$ cat config.mk
export PLATFORM = ihp-sg13g2
export DESIGN_NAME = divider_core
export DESIGN_NICKNAME = d
export VERILOG_FILES = /design/src/rtl/divider_pkg.sv /design/src/rtl/divider_step.sv /design/src/rtl/divider_core.sv
export SDC_FILE = /design/constraint.sdc
export NUM_CORES = 1
export LEC_CHECK = 0
export BUFFER_PORTS_ARGS = -buffer_cell sg13g2_buf_2
export CAP_MARGIN = 10
export CORE_MARGIN = 24
export CORE_UTILIZATION = 55
export DETAILED_ROUTE_END_ITERATION = 8
export PLACE_DENSITY = 0.75
export SETUP_SLACK_MARGIN = 0.5
export SKIP_LAST_GASP = 1
export SYNTH_ARGS = -nofsm -noshare
export SYNTH_HDL_FRONTEND = slang
export SYNTH_HIERARCHICAL = 1
export SYNTH_SLANG_ARGS = --single-unit
$ cat constraint.sdc
create_clock -name aclk -period 3.4 [get_ports aclk]
set_clock_uncertainty 0.05 [all_clocks]
set_input_delay 0.68 -clock aclk [delete_from_list [all_inputs] [get_ports aclk]]
set_output_delay 0.68 -clock aclk [all_outputs]
set_load 0.02 [all_outputs]
$ cat src/rtl/divider_pkg.sv
// Shared types and constants for the 32-bit restoring divider.
package divider_pkg;

  localparam int DIV_WIDTH   = 32;
  localparam int DIV_LATENCY = 34;
  localparam int CNT_W       = 5;

  typedef enum logic [1:0] {
    IDLE = 2'd0,
    CALC = 2'd1,
    DONE = 2'd2
  } state_e;

  typedef struct packed {
    logic [DIV_WIDTH-1:0] quotient;
    logic [DIV_WIDTH-1:0] remainder;
  } result_t;

  function automatic logic [DIV_WIDTH-1:0] abs_val(input logic [DIV_WIDTH-1:0] v);
    return v[DIV_WIDTH-1] ? (~v + 1'b1) : v;
  endfunction

endpackage

$ cat src/rtl/divider_step.sv
// One restoring shift-subtract iteration: shift next dividend bit into the partial remainder,
// subtract the divisor when it fits, and shift the resulting quotient bit in. Purely combinational.
module divider_step
  import divider_pkg::*;
(
  input  logic [DIV_WIDTH-1:0] rem_i,
  input  logic [DIV_WIDTH-1:0] quo_i,
  input  logic [DIV_WIDTH-1:0] dvs_i,
  output logic [DIV_WIDTH-1:0] rem_o,
  output logic [DIV_WIDTH-1:0] quo_o
);

  logic [DIV_WIDTH:0] shifted;
  logic               q_bit;

  always_comb begin
    shifted = {rem_i, quo_i[DIV_WIDTH-1]};
    q_bit   = (shifted >= {1'b0, dvs_i});
    // A successful subtract always leaves a value below the divisor, so 32 bits suffice.
    rem_o   = q_bit ? (shifted[DIV_WIDTH-1:0] - dvs_i) : shifted[DIV_WIDTH-1:0];
    quo_o   = {quo_i[DIV_WIDTH-2:0], q_bit};
  end

endmodule

$ cat src/rtl/divider_core.sv
// 32/32 iterative restoring divider; DIVIDER_CORE_SIGNED_EN selects two's-complement operands.
// Latency: accept at edge N -> one-cycle result strobe after edge N+34; next accept at N+35.
// No backpressure: operands offered while busy, or with only one tvalid, are dropped.
module divider_core
  import divider_pkg::*;
(
  input  logic                   aclk,
  input  logic                   rst,
  input  logic                   s_axis_divisor_tvalid,
  input  logic [DIV_WIDTH-1:0]   s_axis_divisor_tdata,
  input  logic                   s_axis_dividend_tvalid,
  input  logic [DIV_WIDTH-1:0]   s_axis_dividend_tdata,
  output logic                   m_axis_dout_tvalid,
  output logic [2*DIV_WIDTH-1:0] m_axis_dout_tdata
);

  state_e               state_q, state_d;
  logic [CNT_W-1:0]     cnt_q, cnt_d;
  logic [DIV_WIDTH-1:0] rem_q, rem_d;
  logic [DIV_WIDTH-1:0] quo_q, quo_d;
  logic [DIV_WIDTH-1:0] dvs_q, dvs_d;
  result_t              corr_q, corr_d;
  logic                 corr_vld_q, corr_vld_d;
  result_t              dout_q, dout_d;
  logic                 vld_q, vld_d;
  result_t              corr;
  logic [DIV_WIDTH-1:0] rem_nxt, quo_nxt;
`ifdef DIVIDER_CORE_SIGNED_EN
  logic                 neg_quo_q, neg_quo_d;
  logic                 neg_rem_q, neg_rem_d;
  logic                 div0_q, div0_d;
`endif

  divider_step u_step (
    .rem_i (rem_q),
    .quo_i (quo_q),
    .dvs_i (dvs_q),
    .rem_o (rem_nxt),
    .quo_o (quo_nxt)
  );

  // Sign fix-up; a zero divisor keeps the all-ones quotient regardless of operand signs.
  always_comb begin
    corr.quotient  = quo_q;
    corr.remainder = rem_q;
`ifdef DIVIDER_CORE_SIGNED_EN
    if (neg_quo_q && !div0_q) corr.quotient = ~quo_q + 1'b1;
    if (neg_rem_q)            corr.remainder = ~rem_q + 1'b1;
`endif
  end

  always_comb begin
    state_d    = state_q;
    cnt_d      = cnt_q;
    rem_d      = rem_q;
    quo_d      = quo_q;
    dvs_d      = dvs_q;
    corr_d     = corr_q;
    corr_vld_d = corr_vld_q;
    dout_d     = dout_q;
    vld_d      = 1'b0;
`ifdef DIVIDER_CORE_SIGNED_EN
    neg_quo_d  = neg_quo_q;
    neg_rem_d  = neg_rem_q;
    div0_d     = div0_q;
`endif
    case (state_q)
      IDLE: begin
        if (s_axis_divisor_tvalid && s_axis_dividend_tvalid) begin
          state_d = CALC;
          cnt_d   = CNT_W'(DIV_WIDTH-1);
          rem_d   = '0;
`ifdef DIVIDER_CORE_SIGNED_EN
          quo_d     = abs_val(s_axis_dividend_tdata);
          dvs_d     = abs_val(s_axis_divisor_tdata);
          neg_rem_d = s_axis_dividend_tdata[DIV_WIDTH-1];
          neg_quo_d = s_axis_dividend_tdata[DIV_WIDTH-1] ^ s_axis_divisor_tdata[DIV_WIDTH-1];
          div0_d    = (s_axis_divisor_tdata == '0);
`else
          quo_d     = s_axis_dividend_tdata;
          dvs_d     = s_axis_divisor_tdata;
`endif
        end
      end
      CALC: begin
        rem_d = rem_nxt;
        quo_d = quo_nxt;
        if (cnt_q == '0) state_d = DONE;
        else             cnt_d   = cnt_q - 1'b1;
      end
      DONE: begin
        // First DONE cycle registers the corrected result, second publishes it.
        if (corr_vld_q) begin
          dout_d     = corr_q;
          vld_d      = 1'b1;
          corr_vld_d = 1'b0;
          state_d    = IDLE;
        end else begin
          corr_d     = corr;
          corr_vld_d = 1'b1;
        end
      end
      default: state_d = IDLE;
    endcase
  end

  always_ff @(posedge aclk) begin
    if (rst) begin
      state_q    <= IDLE;
      cnt_q      <= '0;
      rem_q      <= '0;
      quo_q      <= '0;
      dvs_q      <= '0;
      corr_q     <= '0;
      corr_vld_q <= 1'b0;
      dout_q     <= '0;
      vld_q      <= 1'b0;
`ifdef DIVIDER_CORE_SIGNED_EN
      neg_quo_q  <= 1'b0;
      neg_rem_q  <= 1'b0;
      div0_q     <= 1'b0;
`endif
    end else begin
      state_q    <= state_d;
      cnt_q      <= cnt_d;
      rem_q      <= rem_d;
      quo_q      <= quo_d;
      dvs_q      <= dvs_d;
      corr_q     <= corr_d;
      corr_vld_q <= corr_vld_d;
      dout_q     <= dout_d;
      vld_q      <= vld_d;
`ifdef DIVIDER_CORE_SIGNED_EN
      neg_quo_q  <= neg_quo_d;
      neg_rem_q  <= neg_rem_d;
      div0_q     <= div0_d;
`endif
    end
  end

  assign m_axis_dout_tvalid = vld_q;
  assign m_axis_dout_tdata  = dout_q;

endmodule

==> flow_summary.json, run 1 <==
{
  "timing.rr.start": "rem_q[12]",
  "hold_path_class": "reg -> reg",
  "numPortBuffers": 132,
  "die_area_um2": 65000,
  "die_h_um": 255,
  "die_w_um": 255,
  "drv_fanout": 0,
  "grt_first_pass_wirelength_mm": 67.0,
  "hold_viol": 0,
  "fin_crit_sh_pct": 78.5,
  "p_clk_share_pct": 29.6,
  "critPathKind": "reg -> reg",
  "route.detailed.drc": 0,
  "cp-startpoint": "rem_q[12]",
  "reg2reg_depth": 15,
  "ys_warn_count": 4,
  "max_freq_ghz": 0.375,
  "status": "completed",
  "switchingPower_mw": 1.89,
  "p_leak_nw": 1100,
  "cts_tree": "built",
  "p_seq_share_pct": 49.0,
  "ys_seq_area_share_pct": 48.5,
  "well_tap_count": 0,
  "slew_violations": 0,
  "drv_cap": 0,
  "setup_viol": 0,
  "metal2Wirelength_mm": 22.7,
  "r2r_setup_slack_ns": 0.73,
  "share_comb_of_total_power_pct": 21.4,
  "yosysUniqueCellTypes": 43,
  "cts_root_buffer": "buf_8",
  "placed_cell_area_um2": 25100,
  "power.internal_mw": 6.28,
  "cts.sinks": 233,
  "cts_buffer_depth": 3,
  "vdd_drop_max_uv": 8020,
  "routed_via_density": 5.61,
  "clk_latency_ns": 0.29,
  "dp_hpwl_mm": 33.3,
  "grtUsageTotal_pct": 8.53,
  "synth_area_leader_cell": "dfrbpq_1",
  "powerDensity_nw_per_um2": 304,
  "worst_pin_slew_ns": 0.456,
  "start_util_pct": 55.7,
  "grt_overflow": 0,
  "io_pins": 133,
  "diodes": 0,
  "netlist.area_leader.share_pct": 48.5,
  "syn_area_per_cell_um2": 16.5,
  "cp-end-kind": "register",
  "syn_inst": 1430,
  "antenna_found_initial": 0,
  "final_cell_mix": "233 x dfrbpq_1, 233 x tiehi, 219 x nand2_1",
  "grt_max_degree": 9,
  "cp-endpoint": "rem_q[11]",
  "wire_per_inst_um": 23.4,
  "start_kind": "register",
  "worstReg2RegEnd": "rem_q[11]",
  "wl_metal4_mm": 1.03,
  "final_area_um2": 26800,
  "post-route-min-period_ns": 2.67,
  "netlist_area_um2": 23500,
  "metal3WireLength_mm": 18.7,
  "ant_nets": 0,
  "arrival_ns": 2.80,
  "relSlewSlack_pct": 81.8,
  "post-route-util_pct": 63.6,
  "syn_to_final_growth_pct": 14.1,
  "dr.first_iter.drc_count": 514,
  "synth_seq_cells": 233,
  "gp_congestion": 0.515,
  "rsz0062_at_grt": "no",
  "core_area_um2": 42200,
  "finalSetupTns_ns": 0,
  "swShare_pct": 23.1,
  "crit_fanout": 8,
  "synth_area_leaders": "dfrbpq_1 48%, nand2_1 6.8%, a21oi_1 4.9%, xnor2_1 3.3%, a22oi_1 3.1%",
  "via_count": 10200,
  "drive_gt1_share_pct": 11.2,
  "clk_pin_slew_worst_paths_ns": 0.02,
  "required_ns": 3.53,
  "routed_wl_mm": 42.4,
  "nets": 1880,
  "htreeDepth": 3,
  "dr.pass1.iters": 4,
  "num_rows": 54,
  "numCtsBuffers": 39,
  "grt_pass1_vias": 10400
}
[stage by stage]
stage                     setup slack, ns  hold slack (ns)  std cells  power [mW]
after global routing                0.527            0.258       1814        8.49
final                               0.730            0.245       1814        8.17
after CTS                           0.643            0.247       1814        8.17
after floorplan                      1.19            0.223       1662        5.72
after detailed placement            0.689            0.240       1771        5.73
after global placement              0.807            0.234       1771        5.70
[cell families after synthesis]
family	after synthesis	synth area share, %
buf+inv	225	11.0
xor+xnor	64	3.95
flops	233	48.5
mux	35	2.70
other cells	1	0.0308
compound gates	287	12.7
simple gates	585	21.1
[cells in the mapped netlist (all sizes together)]
| master | n |
|---|---|
| dfrbpq | 233 |
| xor2 | 11 |
| a22oi | 67 |
| or2 | 8 |
| nor2 | 97 |
| or3 | 3 |
| nor4 | 15 |
| nand2b | 34 |
| buf | 131 |
| nand2 | 221 |
| o21ai | 28 |
| xnor2 | 53 |
| and3 | 3 |
| mux2 | 35 |
| nand4 | 16 |
| inv | 94 |
| a21oi | 131 |
| nand3b | 7 |
| and2 | 51 |
| or4 | 1 |
| tiehi | 1 |
| and4 | 4 |
| nor3 | 56 |
| nor2b | 35 |
| nand3 | 34 |
| a21o | 44 |
| a221oi | 17 |
[power groups by stage]
| stage | sequential, mW | combinational [mW] | clock [mW] |
|---|---|---|---|
| final | 4.01 | 1.75 | 2.42 |
| after global routing | 4.02 | 1.92 | 2.55 |
| after CTS | 4.01 | 1.71 | 2.45 |
| after detailed placement | 4.04 | 1.70 | 0 |
| after global placement | 4.03 | 1.68 | 0 |
| after floorplan | 3.99 | 1.73 | 0 |
[timing repair]
item / 4_1_cts / 5_1_grt
gates resized for setup: 0 / 2
endpoints found under the setup margin: 0 / 8
setup buffers: 0 / 0
hold buffers: 0 / 0
[metal layers]
layer | vias up | track usage, % | part of all wire, %
Metal4 | 0 | 0 | 2.4
Metal5 | - | 0 | 0
Metal2 | 4533 | 21.3 | 54
Metal1 | 5463 | - | -
Metal3 | 183 | 13.6 | 44
[flip-flops by register name, indices dropped and copies added, names as in the netlist]
register            count
corr_q                 64
m_axis_dout_tdata      64
dvs_q                  32
quo_q                  32
rem_q                  32
cnt_q                   5
state_q                 2
corr_vld_q              1
m_axis_dout_tvalid      1
[worst min-delay path by stage]
stage | startpoint | to | cells after the start
finish | corr_q[46] | m_axis_dout_tdata[46] | 2
detailed placement | corr_q[24] | m_axis_dout_tdata[24] | 2
global route | corr_q[31] | corr_q[31] | 2
global placement | corr_q[11] | m_axis_dout_tdata[11] | 2
CTS | corr_q[21] | m_axis_dout_tdata[21] | 2
floorplan | dvs_q[4] | dvs_q[4] | 2
[critical path: stages, from the launching register on]
cell	delay [ns]
dfrbpq_1	0.26
xor2_1	0.12
nor4_2	0.25
nand3_1	0.14
a221oi_1	0.14
or4_1	0.18
o21ai_1	0.16
nand4_1	0.07
and4_2	0.21
a21o_2	0.16
buf_1	0.17
buf_2	0.18
nand3_1	0.12
xnor2_1	0.14
and2_1	0.10
a21o_1	0.10
[final cells by class]
class                           instances  area (um2)
Inverter                               94         513
Sequential cell                       233       11400
Timing Repair Buffer                  240        1980
Tie cell                              233        1690
Fill cell                            2178       15400
Multi-Input combinational cell        971        9530
Clock buffer                           42        1710
Clock inverter                          1        5.44
Note: power is estimated with default switching activity, not from simulation.
==> run 2: changes to the inputs <==
--- a/config.mk
+++ b/config.mk
@@ -5,6 +5,7 @@
 export SDC_FILE = /design/constraint.sdc
 export NUM_CORES = 1
 export LEC_CHECK = 0
+export ABC_AREA = 1
 export BUFFER_PORTS_ARGS = -buffer_cell sg13g2_buf_2
 export CAP_MARGIN = 10
 export CORE_MARGIN = 24
==> constraint.sdc (replaced) <==
create_clock -name aclk -period 2.7 [get_ports aclk]
set_clock_uncertainty 0.05 [all_clocks]
set_input_delay 0.54 -clock aclk [delete_from_list [all_inputs] [get_ports aclk]]
set_output_delay 0.54 -clock aclk [all_outputs]
set_load 0.02 [all_outputs]
==> run 2 against run 1 <==
Net effect:
- the run now ends with negative setup slack unresolved
- sequential share of layout area is 0.11 points higher
- final cell count grew 5.1%
- cell area shrank 0.22%
- fmax shrank 4.8%
- first-iteration DRC count increased by 12%
- combinational power down 3%
- non-clock buffer count increased by 76
- global-route usage decreased by 0.25 points
- flip-flop and latch count unchanged
- count of clock-buffer cells in the layout unchanged
==> flow_summary.json, run 2 <==
{
  "slowest_delay_ns": 0.19,
  "die_h_um": 247,
  "antenna_found_initial": 0,
  "crit_buf_inv": 10,
  "clk_pin_slew_worst_paths_ns": 0.03,
  "instances_no_fill": 1907,
  "netlist_area_um2": 21800,
  "grt_pass1_vias": 9983,
  "drv_fanout": 0,
  "share_comb_of_total_power_pct": 16.4,
  "holdBufCountCts": 0,
  "arrival_ns": 2.92,
  "grt_max_degree": 9,
  "numCtsBuffers": 39,
  "max_freq_ghz": 0.356,
  "ys_warn_count": 4,
  "post-route-min-period_ns": 2.81,
  "grtUsageTotal_pct": 8.27,
  "synth.most_common_cell": "dfrbpq_1",
  "die_w_um": 247,
  "metal2Wirelength_mm": 22.1,
  "die_area_um2": 61100,
  "core_area_um2": 39100,
  "cts_tree": "built",
  "layout_commonest_cell": "tiehi",
  "status": "finished with violations",
  "final_cell_mix": "233 x tiehi, 231 x dfrbpq_1, 223 x o21ai_1",
  "relSlewSlack_pct": 86.6,
  "multi_input_area_um2": 7880,
  "p_clk_share_pct": 29.2,
  "io_pins": 133,
  "metal3WireLength_mm": 16.1,
  "cp-end-kind": "register",
  "routed_via_density": 5.24,
  "ys_seq_area_share_pct": 52.3,
  "crit_fanout": 3,
  "placedCellCount": 1809,
  "slowest_stage": "dfrbpq_1",
  "numPortBuffers": 132,
  "start_kind": "register",
  "hold_path_class": "reg -> reg",
  "num_rows": 52,
  "p_seq_share_pct": 54.4,
  "diodes": 0,
  "switchingPower_mw": 2.22,
  "well_tap_count": 0,
  "synth_area_leader_cell": "dfrbpq_1",
  "powerDensity_nw_per_um2": 386,
  "via_count": 10000,
  "syn_inst": 1429,
  "critPathTopFamily": "simple AND/OR/NAND/NOR gates",
  "routed_wl_mm": 39.2,
  "route.detailed.drc": 0,
  "rsz0062_at_grt": "yes",
  "fillers": 1916,
  "synthFlopType": "dfrbpq_1",
  "required_ns": 2.82,
  "wire_per_inst_um": 20.5,
  "ff_latch_area_um2": 11400,
  "gp_congestion": 0.504,
  "netlist.area_leader.share_pct": 52.3,
  "slew_violations": 0,
  "synth_seq_cells": 233,
  "power.internal_mw": 8.13,
  "power.total_mw": 10.4,
  "hold_viol": 0,
  "start_util_pct": 55.9,
  "dp_hpwl_mm": 29.8,
  "cts_root_buffer": "buf_8",
  "fin_crit_sh_pct": 104,
  "synth.top_cells.by_count": "233 x dfrbpq_1, 223 x o21ai_1, 215 x inv_1",
  "yosysUniqueCellTypes": 27,
  "vdd_drop_max_uv": 10200,
  "drv_cap": 0,
  "drive_gt1_share_pct": 15.1,
  "dr.pass1.iters": 5,
  "p_leak_nw": 928,
  "critPathKind": "reg -> reg",
  "grt_overflow": 0,
  "cts.sinks": 233,
  "syn_area_per_cell_um2": 15.3,
  "syn_to_final_growth_pct": 22.8,
  "ant_nets": 0,
  "nets": 1973,
  "cts_buffer_depth": 3,
  "clk_latency_ns": 0.29,
  "cpMostUsedCell": "nand2_2",
  "violations": "negative setup slack",
  "synth_area_leaders": "dfrbpq_1 52%, o21ai_1 9.3%, a21oi_1 8.0%, inv_1 5.4%, nand2_1 4.7%",
  "setup_viol": 14,
  "worst_pin_slew_ns": 0.337,
  "swShare_pct": 21.5,
  "grt_first_pass_wirelength_mm": 61.8,
  "wl_metal4_um": 918,
  "dr.first_iter.drc_count": 574,
  "htreeDepth": 3,
  "setup_slack_ns": -0.106
}
-- run 2: repair_timing --
item                                    CTS  global route
setup buffers                            45            10
resized for setup                        29            21
pin swaps                                 4             9
endpoints found under the setup margin   33            33
-- run 2: worst register-to-register path, delay by kind of cell, from the launching register on --
| kind | cells | stage delay, ns |
|---|---|---|
| buffers and inverters | 10 | 0.69 |
| and+or+nand+nor | 21 | 1.35 |
| xor gates and xnor gates | 1 | 0.11 |
| AOI/OAI and AO/OA | 4 | 0.30 |
| DFF | 1 | 0.19 |
-- run 2: power groups by stage --
| stage | Sequential, mW | Clock, mW | Combinational (mW) |
|---|---|---|---|
| global route | 5.68 | 3.18 | 1.90 |
| floorplan | 5.60 | 0 | 1.35 |
| finish | 5.63 | 3.02 | 1.70 |
| CTS | 5.64 | 3.06 | 1.61 |
| detailed placement | 5.67 | 0 | 1.49 |
| global placement | 5.65 | 0 | 1.44 |
-- run 2: path summary, 6_finish.rpt --
| path | start | endpoint | slack (ns) | cells past startpoint |
|---|---|---|---|---|
| min | corr_q[11] | m_axis_dout_tdata[11] | 0.24 | 2 |
| max | rem_q[0] | rem_q[21] | -0.11 | 36 |
| min reg2reg | corr_q[11] | m_axis_dout_tdata[11] | 0.24 | 2 |
| max reg2reg | rem_q[0] | rem_q[21] | -0.11 | 36 |
-- run 2: cell type report --
cell class                 instances  area share (%)
tie                              233            6.31
timing repair buffer             316            10.7
clock inverter                     1          0.0203
sequential                       233            42.6
inverter                         220            4.54
clock buffer                      42            6.38
multi-input combinational        862            29.4
-- run 2: kinds of logic (layout without fill, tap and decap cells) --
logic type	Yosys count	in the layout	synth area share, %
AO/OA/AOI/OAI	453	453	19.2
AND/OR/NAND/NOR	375	375	14.3
buffers and inverters	333	579	12.0
flip-flops	233	233	52.3
XOR/XNOR	34	34	2.26
other	1	233	0.0333
-- run 2: per-layer routing --
metal | GRT usage (%) | share of wire (%) | vias to the layer above
Metal4 | 0 | 2.3 | 0
Metal5 | 0 | 0 | -
Metal2 | 21.3 | 57 | 4353
Metal3 | 12.7 | 41 | 181
Metal1 | - | - | 5467
-- run 2: stage by stage --
step	TNS, ns	area [um2]	hold slack (ns)	util [%]	worst slack, ns
2_1_floorplan	0	23500	0.218	-	0.178
3_3_place_gp	-0.00390	24300	0.229	62.3	-0.00390
3_5_place_dp	-1.26	24300	0.236	62.3	-0.0831
4_1_cts	0	26600	0.240	68.0	0.0102
5_1_grt	-8.24	26800	0.255	68.6	-0.340
6_report	-0.439	26800	0.238	68.6	-0.106
==> run 3: changes to the inputs <==
--- a/config.mk
+++ b/config.mk
@@ -12,7 +12,6 @@
 export CORE_UTILIZATION = 55
 export DETAILED_ROUTE_END_ITERATION = 8
 export PLACE_DENSITY = 0.75
-export SETUP_SLACK_MARGIN = 0.5
 export SKIP_LAST_GASP = 1
 export SYNTH_ARGS = -nofsm -noshare
 export SYNTH_HDL_FRONTEND = slang
==> run 3 against run 2 <==
Net effect:
- the flow still finishes with violations (negative setup slack)
- flip-flop and latch count is the same
- global-route usage grew 0.25 points
- sequential share of layout area shrank 0.083 points
- wire length grew 2.0%
- clock power is essentially flat
- cell area grew 0.21%
- hold slack lost 0.0022 ns
- total power grew 0.57%
- first-iteration DRC count shrank 3.7%
- highest routed layer is now Metal5
==> flow_summary.json, run 3 (synthesis results as in run 2) <==
{
  "antenna_found_initial": 0,
  "slowest_delay_ns": 0.19,
  "drv_fanout": 0,
  "placedCellCount": 1810,
  "fillers": 1930,
  "nets": 1983,
  "vdd_drop_max_uv": 9850,
  "grt_max_degree": 9,
  "power.total_mw": 10.4,
  "clk_pin_slew_worst_paths_ns": 0.03,
  "start_kind": "register",
  "hold_ws_ns": 0.236,
  "cpMostUsedCell": "nand2_2",
  "critPathKind": "reg -> reg",
  "htreeDepth": 3,
  "gp_congestion": 0.499,
  "numCtsBuffers": 39,
  "setup_viol": 33,
  "cts_buffer_depth": 3,
  "via_count": 10200,
  "cp-end-kind": "register",
  "powerDensity_nw_per_um2": 388,
  "slew_violations": 0,
  "start_util_pct": 55.9,
  "p_leak_nw": 916,
  "die_h_um": 247,
  "grt_pass1_vias": 10100,
  "clk_latency_ns": 0.29,
  "drv_cap": 0,
  "well_tap_count": 0,
  "core_area_um2": 39100,
  "dr.first_iter.drc_count": 553,
  "ant_nets": 0,
  "rsz0062_at_grt": "yes",
  "dr.pass1.iters": 5,
  "cts_root_buffer": "buf_8",
  "final_cell_mix": "233 x tiehi, 230 x dfrbpq_1, 223 x o21ai_1",
  "slowest_stage": "dfrbpq_2",
  "io_pins": 133,
  "die_area_um2": 61100,
  "hold_path_class": "reg -> reg",
  "numPortBuffers": 132,
  "wl_metal4_mm": 1.40,
  "relSlewSlack_pct": 84.3,
  "num_rows": 52,
  "diodes": 0,
  "max_freq_ghz": 0.356,
  "required_ns": 2.82,
  "dp_hpwl_mm": 29.9,
  "cts_tree": "built",
  "status": "finished with violations",
  "routed_wl_mm": 40.0,
  "arrival_ns": 2.92,
  "setup_slack_ns": -0.105,
  "metal2Wirelength_mm": 22.7,
  "metal3WireLength_mm": 15.8,
  "layout_commonest_cell": "tiehi",
  "wire_per_inst_um": 20.8,
  "die_w_um": 247,
  "violations": "negative setup slack",
  "fin_crit_sh_pct": 104,
  "grt_overflow": 0,
  "instances_no_fill": 1917,
  "drive_gt1_share_pct": 14.9,
  "grtUsageTotal_pct": 8.52,
  "post-route-min-period_ns": 2.81,
  "cts.sinks": 233,
  "routed_via_density": 5.31,
  "crit_fanout": 7,
  "hold_viol": 0,
  "route.detailed.drc": 0,
  "worst_pin_slew_ns": 0.393,
  "syn_to_final_growth_pct": 23.0,
  "grt_first_pass_wirelength_mm": 63.2
}
## run 3: timing repair
action / in CTS / in global routing
setup endpoints to repair: 31 / 33
gates resized for setup: 8 / 37
pin swaps: 5 / 9
hold buffers: 0 / 0
setup buffers: 68 / 10
## run 3: final cells by class
cell class	instances	area, um2	share of cell area [%]
inverters	220	1220	4.53
clock buffers	42	1710	6.37
tie cells	233	1690	6.30
flip-flops and latches	233	11400	42.5
repair buffers	326	2930	10.9
clock inverters	1	5.44	0.0203
multi-input cells	862	7870	29.3
## run 3: stage by stage
stage	setup TNS (ns)	setup slack, ns	util (%)	cell area, um2
floorplan	0	0.158	-	23500
global placement	0	0.0105	62.4	24400
detailed placement	-1.56	-0.0866	62.4	24400
CTS	-0.0112	-0.00709	68.2	26700
global route	-9.78	-0.342	68.7	26800
finish	-2.29	-0.105	68.7	26800
## run 3: final timing paths
path,startpoint,endpoint,slack [ns],cells after the start
worst max-delay path,dvs_q[2],rem_q[4],-0.11,36
worst min-delay path,corr_q[12],m_axis_dout_tdata[12],0.24,2
worst max register to register,dvs_q[2],rem_q[4],-0.11,36
worst min register to register,corr_q[12],m_axis_dout_tdata[12],0.24,2
## run 3: critical path, delay by kind of cell (launching register included)
| family | cells | cell delay, ns |
|---|---|---|
| simple gates | 30 | 1.92 |
| compound gates | 3 | 0.27 |
| flops | 1 | 0.19 |
| xor+xnor | 1 | 0.10 |
| buf+inv | 2 | 0.20 |
## run 3: power by group
part,switching (mW),internal (mW),total (mW)
clock network,0.996,2.02,3.01
registers,0.226,5.41,5.63
logic,1.03,0.731,1.76
## run 3: metal layers
metal | global-route usage, % | share of wire [%] | vias up
Metal1 | - | - | 5487
Metal2 | 22.5 | 57 | 4414
Metal4 | 0.191 | 3.5 | 2
Metal5 | 0 | 0.0050 | -
Metal3 | 12.4 | 40 | 270
